===== src/rtl/multicycle_ctrl_if.sv =====
// Control bus between the multicycle main controller and the Datapath2 datapath.
// The controller side drives every select/enable and the debug state; the datapath side returns opcode and memory handshake.
interface multicycle_ctrl_if #(
  parameter int unsigned STATE_W  = 4,
  parameter int unsigned OPCODE_W = 6
);
  logic [OPCODE_W-1:0] opcode;
  logic                mem_ready;

  logic                IorD;
  logic                MemWrite;
  logic                IRWrite;
  logic                PCWrite;
  logic                Branch;
  logic                RegDst;
  logic                MemtoReg;
  logic                RegWrite;
  logic                ALUSrcA;
  logic [1:0]          ALUSrcB;
  logic [1:0]          ALUOp;
  logic [1:0]          PCSrc;
  logic [STATE_W-1:0]  state;
  logic                halted;

  modport master (
    input  opcode, mem_ready,
    output IorD, MemWrite, IRWrite, PCWrite, Branch, RegDst, MemtoReg,
           RegWrite, ALUSrcA, ALUSrcB, ALUOp, PCSrc, state, halted
  );

  modport slave (
    output opcode, mem_ready,
    input  IorD, MemWrite, IRWrite, PCWrite, Branch, RegDst, MemtoReg,
           RegWrite, ALUSrcA, ALUSrcB, ALUOp, PCSrc, state, halted
  );
endinterface


===== src/rtl/multicycle_ctrl.sv =====
// Main control FSM for the multicycle MIPS-subset datapath.
// Sequences fetch/decode/execute, stalls on mem_ready, halts on an unsupported opcode.
module multicycle_ctrl #(
  parameter int unsigned STATE_W  = 4,
  parameter int unsigned OPCODE_W = 6
) (
  input  logic                  clk,
  input  logic                  reset,
  multicycle_ctrl_if.master     bus
);

  typedef enum logic [STATE_W-1:0] {
    S_FETCH   = STATE_W'(0),
    S_DECODE  = STATE_W'(1),
    S_MEMADR  = STATE_W'(2),
    S_MEMRD   = STATE_W'(3),
    S_MEMWB   = STATE_W'(4),
    S_MEMWR   = STATE_W'(5),
    S_RTYPEEX = STATE_W'(6),
    S_RTYPEWB = STATE_W'(7),
    S_BEQEX   = STATE_W'(8),
    S_ADDIEX  = STATE_W'(9),
    S_ADDIWB  = STATE_W'(10),
    S_JEX     = STATE_W'(11),
    S_HALT    = STATE_W'(12)
  } state_t;

  localparam logic [OPCODE_W-1:0] OP_R    = OPCODE_W'(6'b000000);
  localparam logic [OPCODE_W-1:0] OP_LW   = OPCODE_W'(6'b100011);
  localparam logic [OPCODE_W-1:0] OP_SW   = OPCODE_W'(6'b101011);
  localparam logic [OPCODE_W-1:0] OP_BEQ  = OPCODE_W'(6'b000100);
  localparam logic [OPCODE_W-1:0] OP_ADDI = OPCODE_W'(6'b001000);
  localparam logic [OPCODE_W-1:0] OP_J    = OPCODE_W'(6'b000010);

  state_t r_state;

  logic       w_iord;
  logic       w_memwrite;
  logic       w_irwrite;
  logic       w_pcwrite;
  logic       w_branch;
  logic       w_regdst;
  logic       w_memtoreg;
  logic       w_regwrite;
  logic       w_alusrca;
  logic [1:0] w_alusrcb;
  logic [1:0] w_aluop;
  logic [1:0] w_pcsrc;

  // State sequencing; unused codes 13-15 recover to FETCH.
  always_ff @(posedge clk or posedge reset) begin
    if (reset) begin
      r_state <= S_FETCH;
    end else begin
      case (r_state)
        S_FETCH:   if (bus.mem_ready) r_state <= S_DECODE;
        S_DECODE: begin
          case (bus.opcode)
            OP_LW, OP_SW: r_state <= S_MEMADR;
            OP_R:         r_state <= S_RTYPEEX;
            OP_BEQ:       r_state <= S_BEQEX;
            OP_ADDI:      r_state <= S_ADDIEX;
            OP_J:         r_state <= S_JEX;
            default:      r_state <= S_HALT;
          endcase
        end
        S_MEMADR:  r_state <= (bus.opcode == OP_SW) ? S_MEMWR : S_MEMRD;
        S_MEMRD:   if (bus.mem_ready) r_state <= S_MEMWB;
        S_MEMWR:   if (bus.mem_ready) r_state <= S_FETCH;
        S_MEMWB:   r_state <= S_FETCH;
        S_RTYPEEX: r_state <= S_RTYPEWB;
        S_RTYPEWB: r_state <= S_FETCH;
        S_BEQEX:   r_state <= S_FETCH;
        S_ADDIEX:  r_state <= S_ADDIWB;
        S_ADDIWB:  r_state <= S_FETCH;
        S_JEX:     r_state <= S_FETCH;
        S_HALT:    r_state <= S_HALT;
        default:   r_state <= S_FETCH;
      endcase
    end
  end

  // Control decode from state; FETCH load enables are gated by mem_ready.
  always_comb begin
    w_iord     = 1'b0;
    w_memwrite = 1'b0;
    w_irwrite  = 1'b0;
    w_pcwrite  = 1'b0;
    w_branch   = 1'b0;
    w_regdst   = 1'b0;
    w_memtoreg = 1'b0;
    w_regwrite = 1'b0;
    w_alusrca  = 1'b0;
    w_alusrcb  = 2'b00;
    w_aluop    = 2'b00;
    w_pcsrc    = 2'b00;
    case (r_state)
      S_FETCH: begin
        w_alusrcb = 2'b01;
        w_irwrite = bus.mem_ready;
        w_pcwrite = bus.mem_ready;
      end
      S_DECODE:  w_alusrcb = 2'b11;
      S_MEMADR: begin
        w_alusrca = 1'b1;
        w_alusrcb = 2'b10;
      end
      S_MEMRD:   w_iord = 1'b1;
      S_MEMWB: begin
        w_memtoreg = 1'b1;
        w_regwrite = 1'b1;
      end
      S_MEMWR: begin
        w_iord     = 1'b1;
        w_memwrite = 1'b1;
      end
      S_RTYPEEX: begin
        w_alusrca = 1'b1;
        w_aluop   = 2'b10;
      end
      S_RTYPEWB: begin
        w_regdst   = 1'b1;
        w_regwrite = 1'b1;
      end
      S_BEQEX: begin
        w_alusrca = 1'b1;
        w_aluop   = 2'b01;
        w_pcsrc   = 2'b01;
        w_branch  = 1'b1;
      end
      S_ADDIEX: begin
        w_alusrca = 1'b1;
        w_alusrcb = 2'b10;
      end
      S_ADDIWB:  w_regwrite = 1'b1;
      S_JEX: begin
        w_pcsrc   = 2'b10;
        w_pcwrite = 1'b1;
      end
      default: ;
    endcase
    // Reset must suppress every write even though FETCH would otherwise follow mem_ready.
    if (reset) begin
      w_irwrite  = 1'b0;
      w_pcwrite  = 1'b0;
      w_memwrite = 1'b0;
      w_regwrite = 1'b0;
      w_branch   = 1'b0;
    end
  end

  assign bus.IorD     = w_iord;
  assign bus.MemWrite = w_memwrite;
  assign bus.IRWrite  = w_irwrite;
  assign bus.PCWrite  = w_pcwrite;
  assign bus.Branch   = w_branch;
  assign bus.RegDst   = w_regdst;
  assign bus.MemtoReg = w_memtoreg;
  assign bus.RegWrite = w_regwrite;
  assign bus.ALUSrcA  = w_alusrca;
  assign bus.ALUSrcB  = w_alusrcb;
  assign bus.ALUOp    = w_aluop;
  assign bus.PCSrc    = w_pcsrc;
  assign bus.state    = r_state;
  assign bus.halted   = (r_state == S_HALT);

endmodule


===== src/flat_wrapper.sv =====
// flat-port wrapper written by rule: the top's interface ports become plain ports
module multicycle_ctrl_flat 
#(
  parameter int unsigned STATE_W  = 4,
  parameter int unsigned OPCODE_W = 6
)
  (clk, reset, bus_opcode, bus_mem_ready, bus_IorD, bus_MemWrite, bus_IRWrite, bus_PCWrite, bus_Branch, bus_RegDst, bus_MemtoReg, bus_RegWrite, bus_ALUSrcA, bus_ALUSrcB, bus_ALUOp, bus_PCSrc, bus_state, bus_halted);
  multicycle_ctrl_if #(.STATE_W(STATE_W), .OPCODE_W(OPCODE_W)) bus_i ();
  input  logic clk;
  input  logic reset;
  input wire logic [$bits(bus_i.opcode)-1:0] bus_opcode;
  input wire logic [$bits(bus_i.mem_ready)-1:0] bus_mem_ready;
  output wire logic [$bits(bus_i.IorD)-1:0] bus_IorD;
  output wire logic [$bits(bus_i.MemWrite)-1:0] bus_MemWrite;
  output wire logic [$bits(bus_i.IRWrite)-1:0] bus_IRWrite;
  output wire logic [$bits(bus_i.PCWrite)-1:0] bus_PCWrite;
  output wire logic [$bits(bus_i.Branch)-1:0] bus_Branch;
  output wire logic [$bits(bus_i.RegDst)-1:0] bus_RegDst;
  output wire logic [$bits(bus_i.MemtoReg)-1:0] bus_MemtoReg;
  output wire logic [$bits(bus_i.RegWrite)-1:0] bus_RegWrite;
  output wire logic [$bits(bus_i.ALUSrcA)-1:0] bus_ALUSrcA;
  output wire logic [$bits(bus_i.ALUSrcB)-1:0] bus_ALUSrcB;
  output wire logic [$bits(bus_i.ALUOp)-1:0] bus_ALUOp;
  output wire logic [$bits(bus_i.PCSrc)-1:0] bus_PCSrc;
  output wire logic [$bits(bus_i.state)-1:0] bus_state;
  output wire logic [$bits(bus_i.halted)-1:0] bus_halted;
  assign bus_i.opcode = bus_opcode;
  assign bus_i.mem_ready = bus_mem_ready;
  assign bus_IorD = bus_i.IorD;
  assign bus_MemWrite = bus_i.MemWrite;
  assign bus_IRWrite = bus_i.IRWrite;
  assign bus_PCWrite = bus_i.PCWrite;
  assign bus_Branch = bus_i.Branch;
  assign bus_RegDst = bus_i.RegDst;
  assign bus_MemtoReg = bus_i.MemtoReg;
  assign bus_RegWrite = bus_i.RegWrite;
  assign bus_ALUSrcA = bus_i.ALUSrcA;
  assign bus_ALUSrcB = bus_i.ALUSrcB;
  assign bus_ALUOp = bus_i.ALUOp;
  assign bus_PCSrc = bus_i.PCSrc;
  assign bus_state = bus_i.state;
  assign bus_halted = bus_i.halted;
  multicycle_ctrl #(.STATE_W(STATE_W), .OPCODE_W(OPCODE_W)) u_core (.clk(clk), .reset(reset), .bus(bus_i));
endmodule

===== config.mk =====
export PLATFORM = ihp-sg13g2
export DESIGN_NAME = multicycle_ctrl_flat
export DESIGN_NICKNAME = d
export VERILOG_FILES = /design/src/rtl/multicycle_ctrl_if.sv /design/src/rtl/multicycle_ctrl.sv /design/src/flat_wrapper.sv
export SDC_FILE = /design/constraint.sdc
export NUM_CORES = 1
export LEC_CHECK = 0
export ABC_AREA = 1
export BUFFER_PORTS_ARGS = -buffer_cell sg13g2_buf_2
export CORE_AREA = 18 18 81 84
export CTS_CLUSTER_DIAMETER = 50
export DETAILED_ROUTE_END_ITERATION = 6
export DIE_AREA = 0 0 99 102
export PLACE_DENSITY = 0.47
export SETUP_SLACK_MARGIN = 0.1
export SLEW_MARGIN = 0
export SYNTH_ARGS = -nofsm -noshare
export SYNTH_HDL_FRONTEND = slang
export SYNTH_SLANG_ARGS = --single-unit

===== constraint.sdc =====
create_clock -name clk -period 2.3 [get_ports clk]
set_input_delay 0.115 -clock clk [delete_from_list [all_inputs] [get_ports clk]]
set_output_delay 0.115 -clock clk [all_outputs]
set_load 0.005 [all_outputs]

After elaboration in Yosys (flattened, before gate mapping)
Index checks and enable logic that the tools add are counted.

Output and inout bits: 20. Input port bits: 9. Register bits: 4. Word-level logic and storage cells: 52.

Equality and inequality tests: 20. Reduce and logical (&&, ||, !) cells: 8. Multiplexer cells: 23.

Operator list (count): case mux 4 bit (8 select lines) (1); == test 4 bit, second input constant (5); case mux 4 bit (5 select lines) (1); == test 4 x 3 -> 1 bit, second input constant (4); 2-to-1 mux 1 bit (13); == test 6 bit, second input constant (2); 2-to-1 mux 4 bit (3); == test 4 x 2 -> 1 bit, second input constant (2); case mux 2 bit (2 select lines) (2); == test 6 x 2 -> 1 bit, second input constant (1); == test 6 x 3 -> 1 bit, second input constant (1); == test 6 x 4 -> 1 bit, second input constant (1); zero test 6 bit (1); != test 2 bit, second input constant (3); case mux 2 bit (3 select lines) (1); OR reduction 2 bit (3); == test 4 x 1 -> 1 bit, second input constant (1); zero test 4 bit (1); OR reduction 4 bit (1); 2-to-1 mux 3 bit (1); AND reduction 3 bit (1); OR reduction 3 bit (1); case mux 1 bit (2 select lines) (1).

Depth between registers and ports, before layout
Gate-level depths: netlist of run 1.

Depth in word-level cells: 4. Mapped depth: 9. Mapped depth without buffers: 9.

Worst setup path before layout of run 1
OpenSTA, ideal clock, no wires.

Path kind: reg-to-reg. Start point: reg u_core.r_state[1] (netlist: u_core.bus.state[1]). End point: reg u_core.r_state[0] (netlist: u_core.bus.state[0]). Required time: 2.177 ns. Arrival: 0.705 ns. Stages on the path, launching flop included: 10. Setup slack: 1.473 ns. Clock period less this slack: 0.827 ns. Buffers on the path: 0. Path through: dfrbpq_1 nand2_2 inv_2 nand2_2 nand2_2 nor2_2 nor2_2 nand2_1 inv_1 a21oi_2.

Cells in the longest elaborated chain, start to end: 3. Elaborated cells on any way between the ends: 13. Those cells by class: 10 x eq/ne; 1 x mux; 2 x reduce/logical.

Ends and longest elaborated chain: from (decl) (RTL line multicycle_ctrl.sv:35) `state_t r_state;`; from (signal assigned) (RTL line multicycle_ctrl.sv:67) `S_MEMADR: r_state <= (bus.opcode == OP_SW) ? S_MEMWR : S_MEMRD;`; == test 4 x 3 -> 1 bit, or another cell as far along (RTL line multicycle_ctrl.sv:55) `case (r_state)`; != test 2 bit (no source line); AND reduction 3 bit (no source line).

Parallel ways exist; a longest one is shown, timed or not. A chain may end at the register's enable or synchronous reset.

Worst setup path after layout of run 1
Start point: reg u_core.r_state[1] (netlist: u_core.bus.state[1]). End point: out bus_PCWrite.

Cells in the longest elaborated chain, start to end: 3. Elaborated cells on any way between the ends: 4. Those cells by class: 1 x eq/ne; 2 x mux; 1 x reduce/logical.

Ends and longest elaborated chain: == test 4 bit or zero test 4 bit (tied branches) (RTL line multicycle_ctrl.sv:97) `case (r_state)`; case mux 1 bit (2 select lines) * (RTL line multicycle_ctrl.sv:97); 2-to-1 mux 1 bit * (RTL line multicycle_ctrl.sv:143) `if (reset) begin`; to (decl) (RTL line flat_wrapper.sv:16) `output wire logic [$bits(bus_i.PCWrite)-1:0] bus_PCWrite;`.

Every way passes the cells marked *; elsewhere a longest branch is shown, timed or not.

==> results of run 1 <==
## area by class of cell
cell class              instances  share of cell area
clock buffers                   3              0.0216
repair buffers                 29               0.208
multi-input cells              72               0.519
inverters                      18              0.0952
flip-flops and latches          4               0.156
## layout by cell type (no fill, tap or decap)
cell type  Yosys  routed
buf_2          0      31
nor2_1        19      19
inv_1         12      12
nor2_2        11      11
nand2_1       11      11
nand3_1        6       6
nand2_2        5       5
o21ai_1        5       5
dfrbpq_1       4       4
inv_4          3       3
inv_2          3       3
nor3_1         3       3
a21oi_1        3       3
nor2b_2        2       2
nand2b_1       2       2
a21oi_2        2       2
and3_1         1       1
a21o_1         1       1
or2_1          1       1
buf_1          1       1
## final timing paths
check                                                  end  cells past startpoint
min reg2reg                u_core.bus.state[0]$_DFFE_PP0P_                      4
max                                            bus_PCWrite                      7
min in group asynchronous  u_core.bus.state[1]$_DFFE_PP0P_                      2
max reg2reg                u_core.bus.state[2]$_DFFE_PP0P_                      7
max in group asynchronous  u_core.bus.state[0]$_DFFE_PP0P_                      2
min                        u_core.bus.state[2]$_DFFE_PP0P_                      3
## logic make-up (layout without fill, tap and decap cells)
family | count (synthesis) | count (layout)
buffers and inverters | 19 | 50
flip-flops | 4 | 4
AO/OA/AOI/OAI | 11 | 11
AND/OR/NAND/NOR | 61 | 61
## through the flow
stage | cells | power (W) | setup slack [ns] | cell area (um^2) | util
2_1_floorplan | 95 | 0.000370 | 1.47 | 976 | -
3_3_place_gp | 123 | 0.000501 | 1.34 | 1230 | 0.307
3_5_place_dp | 123 | 0.000503 | 1.30 | 1230 | 0.307
4_1_cts | 126 | 0.000549 | 1.19 | 1260 | 0.314
5_1_grt | 126 | 0.000594 | 1.11 | 1260 | 0.314
6_report | 126 | 0.000540 | 1.20 | 1260 | 0.314
## where the power goes
part | switching (W) | internal [W]
Clock | 0.0000179 | 0.0000254
Combinational | 0.000192 | 0.000137
Sequential | 0.0000300 | 0.000137
## worst max-delay path, cell delays in order, from the launching register on
cell	delay [ns]
dfrbpq_1	0.18
buf_1	0.15
nor2_2	0.12
inv_4	0.05
nor2_2	0.07
and3_1	0.13
a21o_1	0.07
buf_2	0.08
## metal layers
metal | vias to the layer above | GRT usage
Metal1 | 354 | -
Metal2 | 285 | 0.0907
Metal3 | 2 | 0.0684
Metal4 | 0 | 0
Metal5 | - | 0
==> flow_summary.ini, run 1 <==
[outcome]
status = finished clean

[detailed_routing]
drt_iter0_markers = 20
drt-vias-per-instance = 5.09
wl_um = 2640
metal3_length_um = 1340
wl_metal2_um = 1290
highest_layer = Metal4
vias = 641
drt_pass1_iterations = 4
drc = 0
wl_metal4_um = 3
ant_nets = 0
wl_per_cell_um = 20.9

[critical_path]
path_class = reg2out
cp-end-kind = output pin
critPathLaunchType = register
rr_startpoint = u_core.bus.state[1]$_DFFE_PP0P_
cp-startpoint = u_core.bus.state[1]$_DFFE_PP0P_
reg2reg_slack_ns = 1.30
crit_arrival_ns = 0.99
critical_path_required_ns = 2.18
worstPathMaxFanout = 8

[sta]
finalSetupViolations = 0
max_freq_mhz = 906
drv_fanout = 0
fin_crit_ns = 1.10
max_slew_margin = 0.932
rsz0062_at_grt = no
fin_setup_tns_ns = 0
hold_slack_ns = 0.194
hold_viol = 0
finalCritPeriodShare = 0.480
skew_ns = 0.000248
tightest_slew_ns = 0.170
maxSlewViolCount = 0

[grt]
grt_pass1_wl_um = 4400
grt_pass1_vias = 707
grt_max_degree = 9
antenna_found_initial = 0
grt_overflow = 0
grt_use_total = 0.0393

[yosys]
synthXorXnorAreaFrac = 0
syn_area_per_cell_um2 = 10.3
synth_flop_cell = dfrbpq_1
yosys_warnings = 1
syn_inst = 95
synth_compound_area_frac = 0.117
yosys.area.top_type = dfrbpq_1
synthMuxAreaShare = 0
synthDistinctLibCells = 19
yosysSeqAreaShare = 0.201
netlist.area_leader.share = 0.201
synth_most_common_cell = nor2_1
ys_seq_elements = 4
netlist_top_cells_count = nor2_1 (19), inv_1 (12), nand2_1 (11), nor2_2 (11), nand3_1 (6)
syn-num-nets = 104
synthTopCellsByArea = dfrbpq_1 (20%), nor2_1 (14%), nor2_2 (12%)
synthSimpleGateAreaFrac = 0.552
netlist_area_um2 = 976
synth_comb_area_leader = simple AND/OR/NAND/NOR gates

[clock_tree]
cts_root_buf = buf_2
clk_pin_slew_ns = 0.03
clock_latency_ns = 0.14
clock_sinks = 4
cts_tree = done
cts_setup_buffers = 0
htreeDepth = 1
numCtsBuffers = 3
ctsResizeCount = 0
clockBufferDepth = 2
hold_buffers = 0

[floorplan]
die_width_um = 99
initial_core_util = 0.243
ioPinCount = 29
tap_cells = 0
fp.coreArea_mm2 = 0.00401
dieArea_mm2 = 0.0101
num_rows = 17
die_y_um = 102

[final_layout]
layout-drive-gt1-share = 0.452
layout.nets = 137
area_delta_synth_final_pct = 28.8
regArea_um2 = 196
multi_input_area_um2 = 653
largest_register_ffs = 4
fill_cells = 304
num_antenna_cells = 0

[placed_design]
place_hpwl_um = 2300
gp_congestion = 0.489
port_buffers = 28

[hold_path]
hp-class = in2reg
min_from = bus_mem_ready

[power_and_ir_drop]
power.leakage_nw = 174
peakVddDrop_v = 0.00320
power_density_mw_per_mm2 = 429

[flow_run]
cap_violations = 0
(Power assumes the default switching activity.)
==> inputs of run 2 (changes only) <==
PLACE_DENSITY = 0.49   (was 0.47)
clock period = 0.9 ns   (was 2.3 ns; I/O delays follow)
==> flow_summary.ini, run 2 (same netlist as run 1, synthesis figures left out) <==
[outcome]
status = finished with violations
violations = negative setup slack

[grt]
grt_pass1_wl_um = 4830
grt_overflow = 0
grt_pass1_vias = 777
grt_use_total = 0.0434
antenna_found_initial = 0
grt_max_degree = 7

[sta]
finalCritPeriodShare = 1.02
setup_slack_ns = -0.0138
tightest_slew_ns = 0.167
hold_viol = 0
max_freq_mhz = 1090
rsz0062_at_grt = yes
maxSlewViolCount = 0
drv_fanout = 0
max_slew_margin = 0.933
fin_crit_ns = 0.914
finalSetupViolations = 2
skew_ns = 0.00737

[critical_path]
crit_buf_inv = 3
crit_chain = inv_2, nor2_2, buf_2, nand2_2, nand2_2, nor2_2, nor2_2, nand2_1, inv_1, a21oi_2
path_class = reg2reg
crit_top_cell = nor2_2
slowest_stage = dfrbpq_2
critical_path_required_ns = 0.92
cp-end-kind = register
cp_top_family = simple AND/OR/NAND/NOR gates
critPathMaxStageDelay_ns = 0.22
critPathLaunchType = register
worstPathMaxFanout = 5
crit_arrival_ns = 0.93

[power_and_ir_drop]
power_density_mw_per_mm2 = 1160
clkPwrFrac = 0.070
peakVddDrop_v = 0.0127
power.leakage_nw = 159
netSwitchingPower_w = 0.000761
p_comb_frac = 0.692
switching_share = 0.414
power.internal_w = 0.00108
power_frac_seq = 0.238

[floorplan]
ioPinCount = 29
die_width_um = 99
tap_cells = 0
initial_core_util = 0.243
num_rows = 17
fp.coreArea_mm2 = 0.00401
dieArea_mm2 = 0.0101
die_y_um = 102

[final_layout]
final_util = 0.395
regArea_um2 = 203
final_cell_mix = buf_2 (33), nor2_2 (19), buf_1 (19), nor2_1 (11), inv_1 (10)
largest_register_ffs = 4
num_antenna_cells = 0
final_area_mm2 = 0.00158
layout.nets = 161
fill_cells = 288
layout_commonest_cell = buf_2
multi_input_area_um2 = 702
layout-drive-gt1-share = 0.543
instances_no_fill = 151
area_delta_synth_final_pct = 62.3

[detailed_routing]
drt-vias-per-instance = 4.76
wl_um = 2960
wl_metal2_um = 1790
wl_per_cell_um = 19.6
drt_pass1_iterations = 4
metal3_length_um = 1170
wl_metal4_um = 2
vias = 719
drc = 0
ant_nets = 0
drt_iter0_markers = 36

[placed_design]
place_hpwl_um = 2180
port_buffers = 28
dp_slack_ns = 0.0341
dpl_cell_area_mm2 = 0.00128
dpl.cell_count = 129
gp_congestion = 0.489

[clock_tree]
hold_buffers = 0
htreeDepth = 1
clock_latency_ns = 0.14
numCtsBuffers = 3
clk_pin_slew_ns = 0.04
cts_tree = done
cts_root_buf = buf_2
clockBufferDepth = 2
clock_sinks = 4

[hold_path]
hp-class = in2reg

[flow_run]
cap_violations = 0
-- run 2: path summary, 6_finish.rpt --
check | endpoint | slack [ns] | start | depth (start not counted)
setup / recovery | u_core.bus.state[0]$_DFFE_PP0P_ | -0.01 | u_core.bus.state[2]$_DFFE_PP0P_ | 10
hold / removal | u_core.bus.state[2]$_DFFE_PP0P_ | 0.14 | bus_mem_ready | 3
setup reg to reg | u_core.bus.state[0]$_DFFE_PP0P_ | -0.01 | u_core.bus.state[2]$_DFFE_PP0P_ | 10
hold reg to reg | u_core.bus.state[0]$_DFFE_PP0P_ | 0.40 | u_core.bus.state[0]$_DFFE_PP0P_ | 4
max in group asynchronous | u_core.bus.state[1]$_DFFE_PP0P_ | 0.60 | reset | 2
min in group asynchronous | u_core.bus.state[2]$_DFFE_PP0P_ | 0.27 | reset | 2
-- run 2: final cells by class --
cell class	count	share of cell area
Inverter	18	0.0779
Sequential cell	4	0.128
Multi-Input combinational cell	72	0.443
Clock buffer	4	0.0218
Timing Repair Buffer	53	0.329
-- run 2: per-stage QoR --
stage | TNS [ns] | hold slack (ns) | total power, W
2_1_floorplan | 0 | 0.115 | 0.000947
3_3_place_gp | 0 | 0.261 | 0.00132
3_5_place_dp | 0 | 0.263 | 0.00131
4_1_cts | 0 | 0.111 | 0.00174
5_1_grt | -0.466 | 0.136 | 0.00198
6_report | -0.0141 | 0.141 | 0.00184
-- run 2: power by group through the flow --
stage	sequential (W)	clock, W	combinational (W)
2_1_floorplan	0.000424	0	0.000523
3_3_place_gp	0.000432	0	0.000892
3_5_place_dp	0.000432	0	0.000878
4_1_cts	0.000432	0.000134	0.00117
5_1_grt	0.000444	0.000141	0.00139
6_report	0.000437	0.000128	0.00127
-- run 2: timing repair --
action                     CTS  global route
setup endpoints to repair   19            20
gates resized for setup     19             7
setup buffers               15             3
pin swaps                    8            11
-- run 2: worst min-delay path, stage by stage --
cell     delay (ns)
buf_2          0.08
nor3_1         0.06
a21oi_2        0.04
-- run 2: metal layers --
metal	vias up	track usage	share of wire
Metal1	405	-	-
Metal2	310	0.118	0.60
Metal3	4	0.0609	0.40
Metal4	0	0	0.00067
Metal5	-	0	0
==> inputs of run 3 (changes only) <==
RECOVER_POWER = 25   (was default)
==> flow_summary.ini, run 3 (same netlist as run 1, synthesis figures left out) <==
[detailed_routing]
drc = 0
drt_pass1_iterations = 4
ant_nets = 0
drt-vias-per-instance = 4.75
wl_per_cell_um = 19.6
vias = 718
wl_um = 2970
drt_iter0_markers = 36

[placed_design]
place_hpwl_um = 2180
gp_congestion = 0.489
dp_slack_ns = 0.0341
dpl.cell_count = 129
dpl_cell_area_mm2 = 0.00128
port_buffers = 28

[final_layout]
layout-drive-gt1-share = 0.536
largest_register_ffs = 4
fill_cells = 288
final_cell_mix = buf_2 (32), buf_1 (20), nor2_2 (19), nor2_1 (11), inv_1 (10)
area_delta_synth_final_pct = 62.1
instances_no_fill = 151
final_area_mm2 = 0.00158
multi_input_area_um2 = 702
layout.nets = 161
regArea_um2 = 203
num_antenna_cells = 0
layout_commonest_cell = buf_2

[floorplan]
die_y_um = 102
fp.coreArea_mm2 = 0.00401
dieArea_mm2 = 0.0101
die_width_um = 99
initial_core_util = 0.243
ioPinCount = 29
num_rows = 17
tap_cells = 0

[power_and_ir_drop]
netSwitchingPower_w = 0.000760
power.leakage_nw = 159
clkPwrFrac = 0.070
p_comb_frac = 0.692
power.internal_w = 0.00108
power_density_mw_per_mm2 = 1160
power_frac_seq = 0.238
switching_share = 0.414
peakVddDrop_v = 0.0127

[critical_path]
worstPathMaxFanout = 5
rr_startpoint = u_core.bus.state[2]$_DFFE_PP0P_
timing.rr.end = u_core.bus.state[0]$_DFFE_PP0P_
critPathLaunchType = register
reg2reg_slack_ns = -0.01
reg2reg_depth = 10
critical_path_required_ns = 0.92
crit_arrival_ns = 0.93
cp-end-kind = register
path_class = reg2reg

[sta]
drv_fanout = 0
setup_slack_ns = -0.0138
hold_viol = 0
finalCritPeriodShare = 1.02
fin_setup_tns_ns = -0.0141
fin_crit_ns = 0.914
skew_ns = 0.00737
maxSlewViolCount = 0
tightest_slew_ns = 0.167
rsz0062_at_grt = yes
max_freq_mhz = 1090
max_slew_margin = 0.933
finalSetupViolations = 2

[grt]
antenna_found_initial = 0
grt_pass1_vias = 777
grt_overflow = 0
grt_max_degree = 7
grt_use_total = 0.0434
grt_pass1_wl_um = 4830

[clock_tree]
htreeDepth = 1
cts_tree = done
clk_pin_slew_ns = 0.04
numCtsBuffers = 3
cts_root_buf = buf_2
clock_latency_ns = 0.14
clock_sinks = 4
clockBufferDepth = 2

[hold_path]
min_from = bus_mem_ready
hp-class = in2reg
hold_end = u_core.bus.state[2]$_DFFE_PP0P_
worstHoldPathCells = 3

[outcome]
violations = negative setup slack
status = finished with violations

[flow_run]
cap_violations = 0
run 3: per-layer routing:
metal,wire length (um),part of all wire,GRT usage,vias up
Metal1,-,-,-,405
Metal2,1790,0.60,0.118,309
Metal3,1170,0.39,0.0609,4
Metal4,2,0.00067,0,0
Metal5,0,0,0,-
run 3: worst max-delay path by stage:
stage / slack [ns] / cells past startpoint / startpoint / to
5_1_grt: -0.08 / 10 / u_core.bus.state[2]$_DFFE_PP0P_ / u_core.bus.state[0]$_DFFE_PP0P_
3_5_place_dp: 0.03 / 8 / u_core.bus.state[0]$_DFFE_PP0P_ / u_core.bus.state[2]$_DFFE_PP0P_
4_1_cts: 0.01 / 10 / u_core.bus.state[2]$_DFFE_PP0P_ / u_core.bus.state[0]$_DFFE_PP0P_
3_3_place_gp: 0.007 / 6 / u_core.bus.state[0]$_DFFE_PP0P_ / u_core.bus.state[1]$_DFFE_PP0P_
6_report: -0.01 / 10 / u_core.bus.state[2]$_DFFE_PP0P_ / u_core.bus.state[0]$_DFFE_PP0P_
2_1_floorplan: 0.11 / 8 / u_core.bus.state[0]$_DFFE_PP0P_ / u_core.bus.state[2]$_DFFE_PP0P_
run 3: power groups by stage:
stage | combinational [W] | clock (W) | sequential, W
after global placement | 0.000892 | 0 | 0.000432
final | 0.00127 | 0.000128 | 0.000437
after floorplan | 0.000523 | 0 | 0.000424
after detailed placement | 0.000878 | 0 | 0.000432
after global routing | 0.00139 | 0.000141 | 0.000444
after CTS | 0.00117 | 0.000134 | 0.000432
run 3: what timing repair did:
action,4_1_cts,5_1_grt
setup buffers,15,3
hold buffers,0,0
endpoints found under the setup margin,19,20
pin swaps,8,11
gates resized for setup,19,7
run 3: critical path, stage by stage, from the launching register on:
cell      delay [ns]
dfrbpq_2        0.22
inv_2           0.04
nor2_2          0.07
buf_2           0.09
nand2_2         0.06
nand2_2         0.05
nor2_2          0.04
nor2_2          0.09
nand2_1         0.06
inv_1           0.04
a21oi_2         0.03
run 3: cell type report:
class,count,share of cell area
Sequential cell,4,0.128
Multi-Input combinational cell,72,0.444
Clock buffer,4,0.0218
Inverter,18,0.0780
Timing Repair Buffer,53,0.328
run 3: per-stage QoR:
step	hold WS (ns)	util	total power, W
floorplan	0.115	-	0.000947
global placement	0.261	0.318	0.00132
detailed placement	0.263	0.318	0.00131
CTS	0.111	0.382	0.00174
global route	0.136	0.395	0.00198
finish	0.141	0.395	0.00184
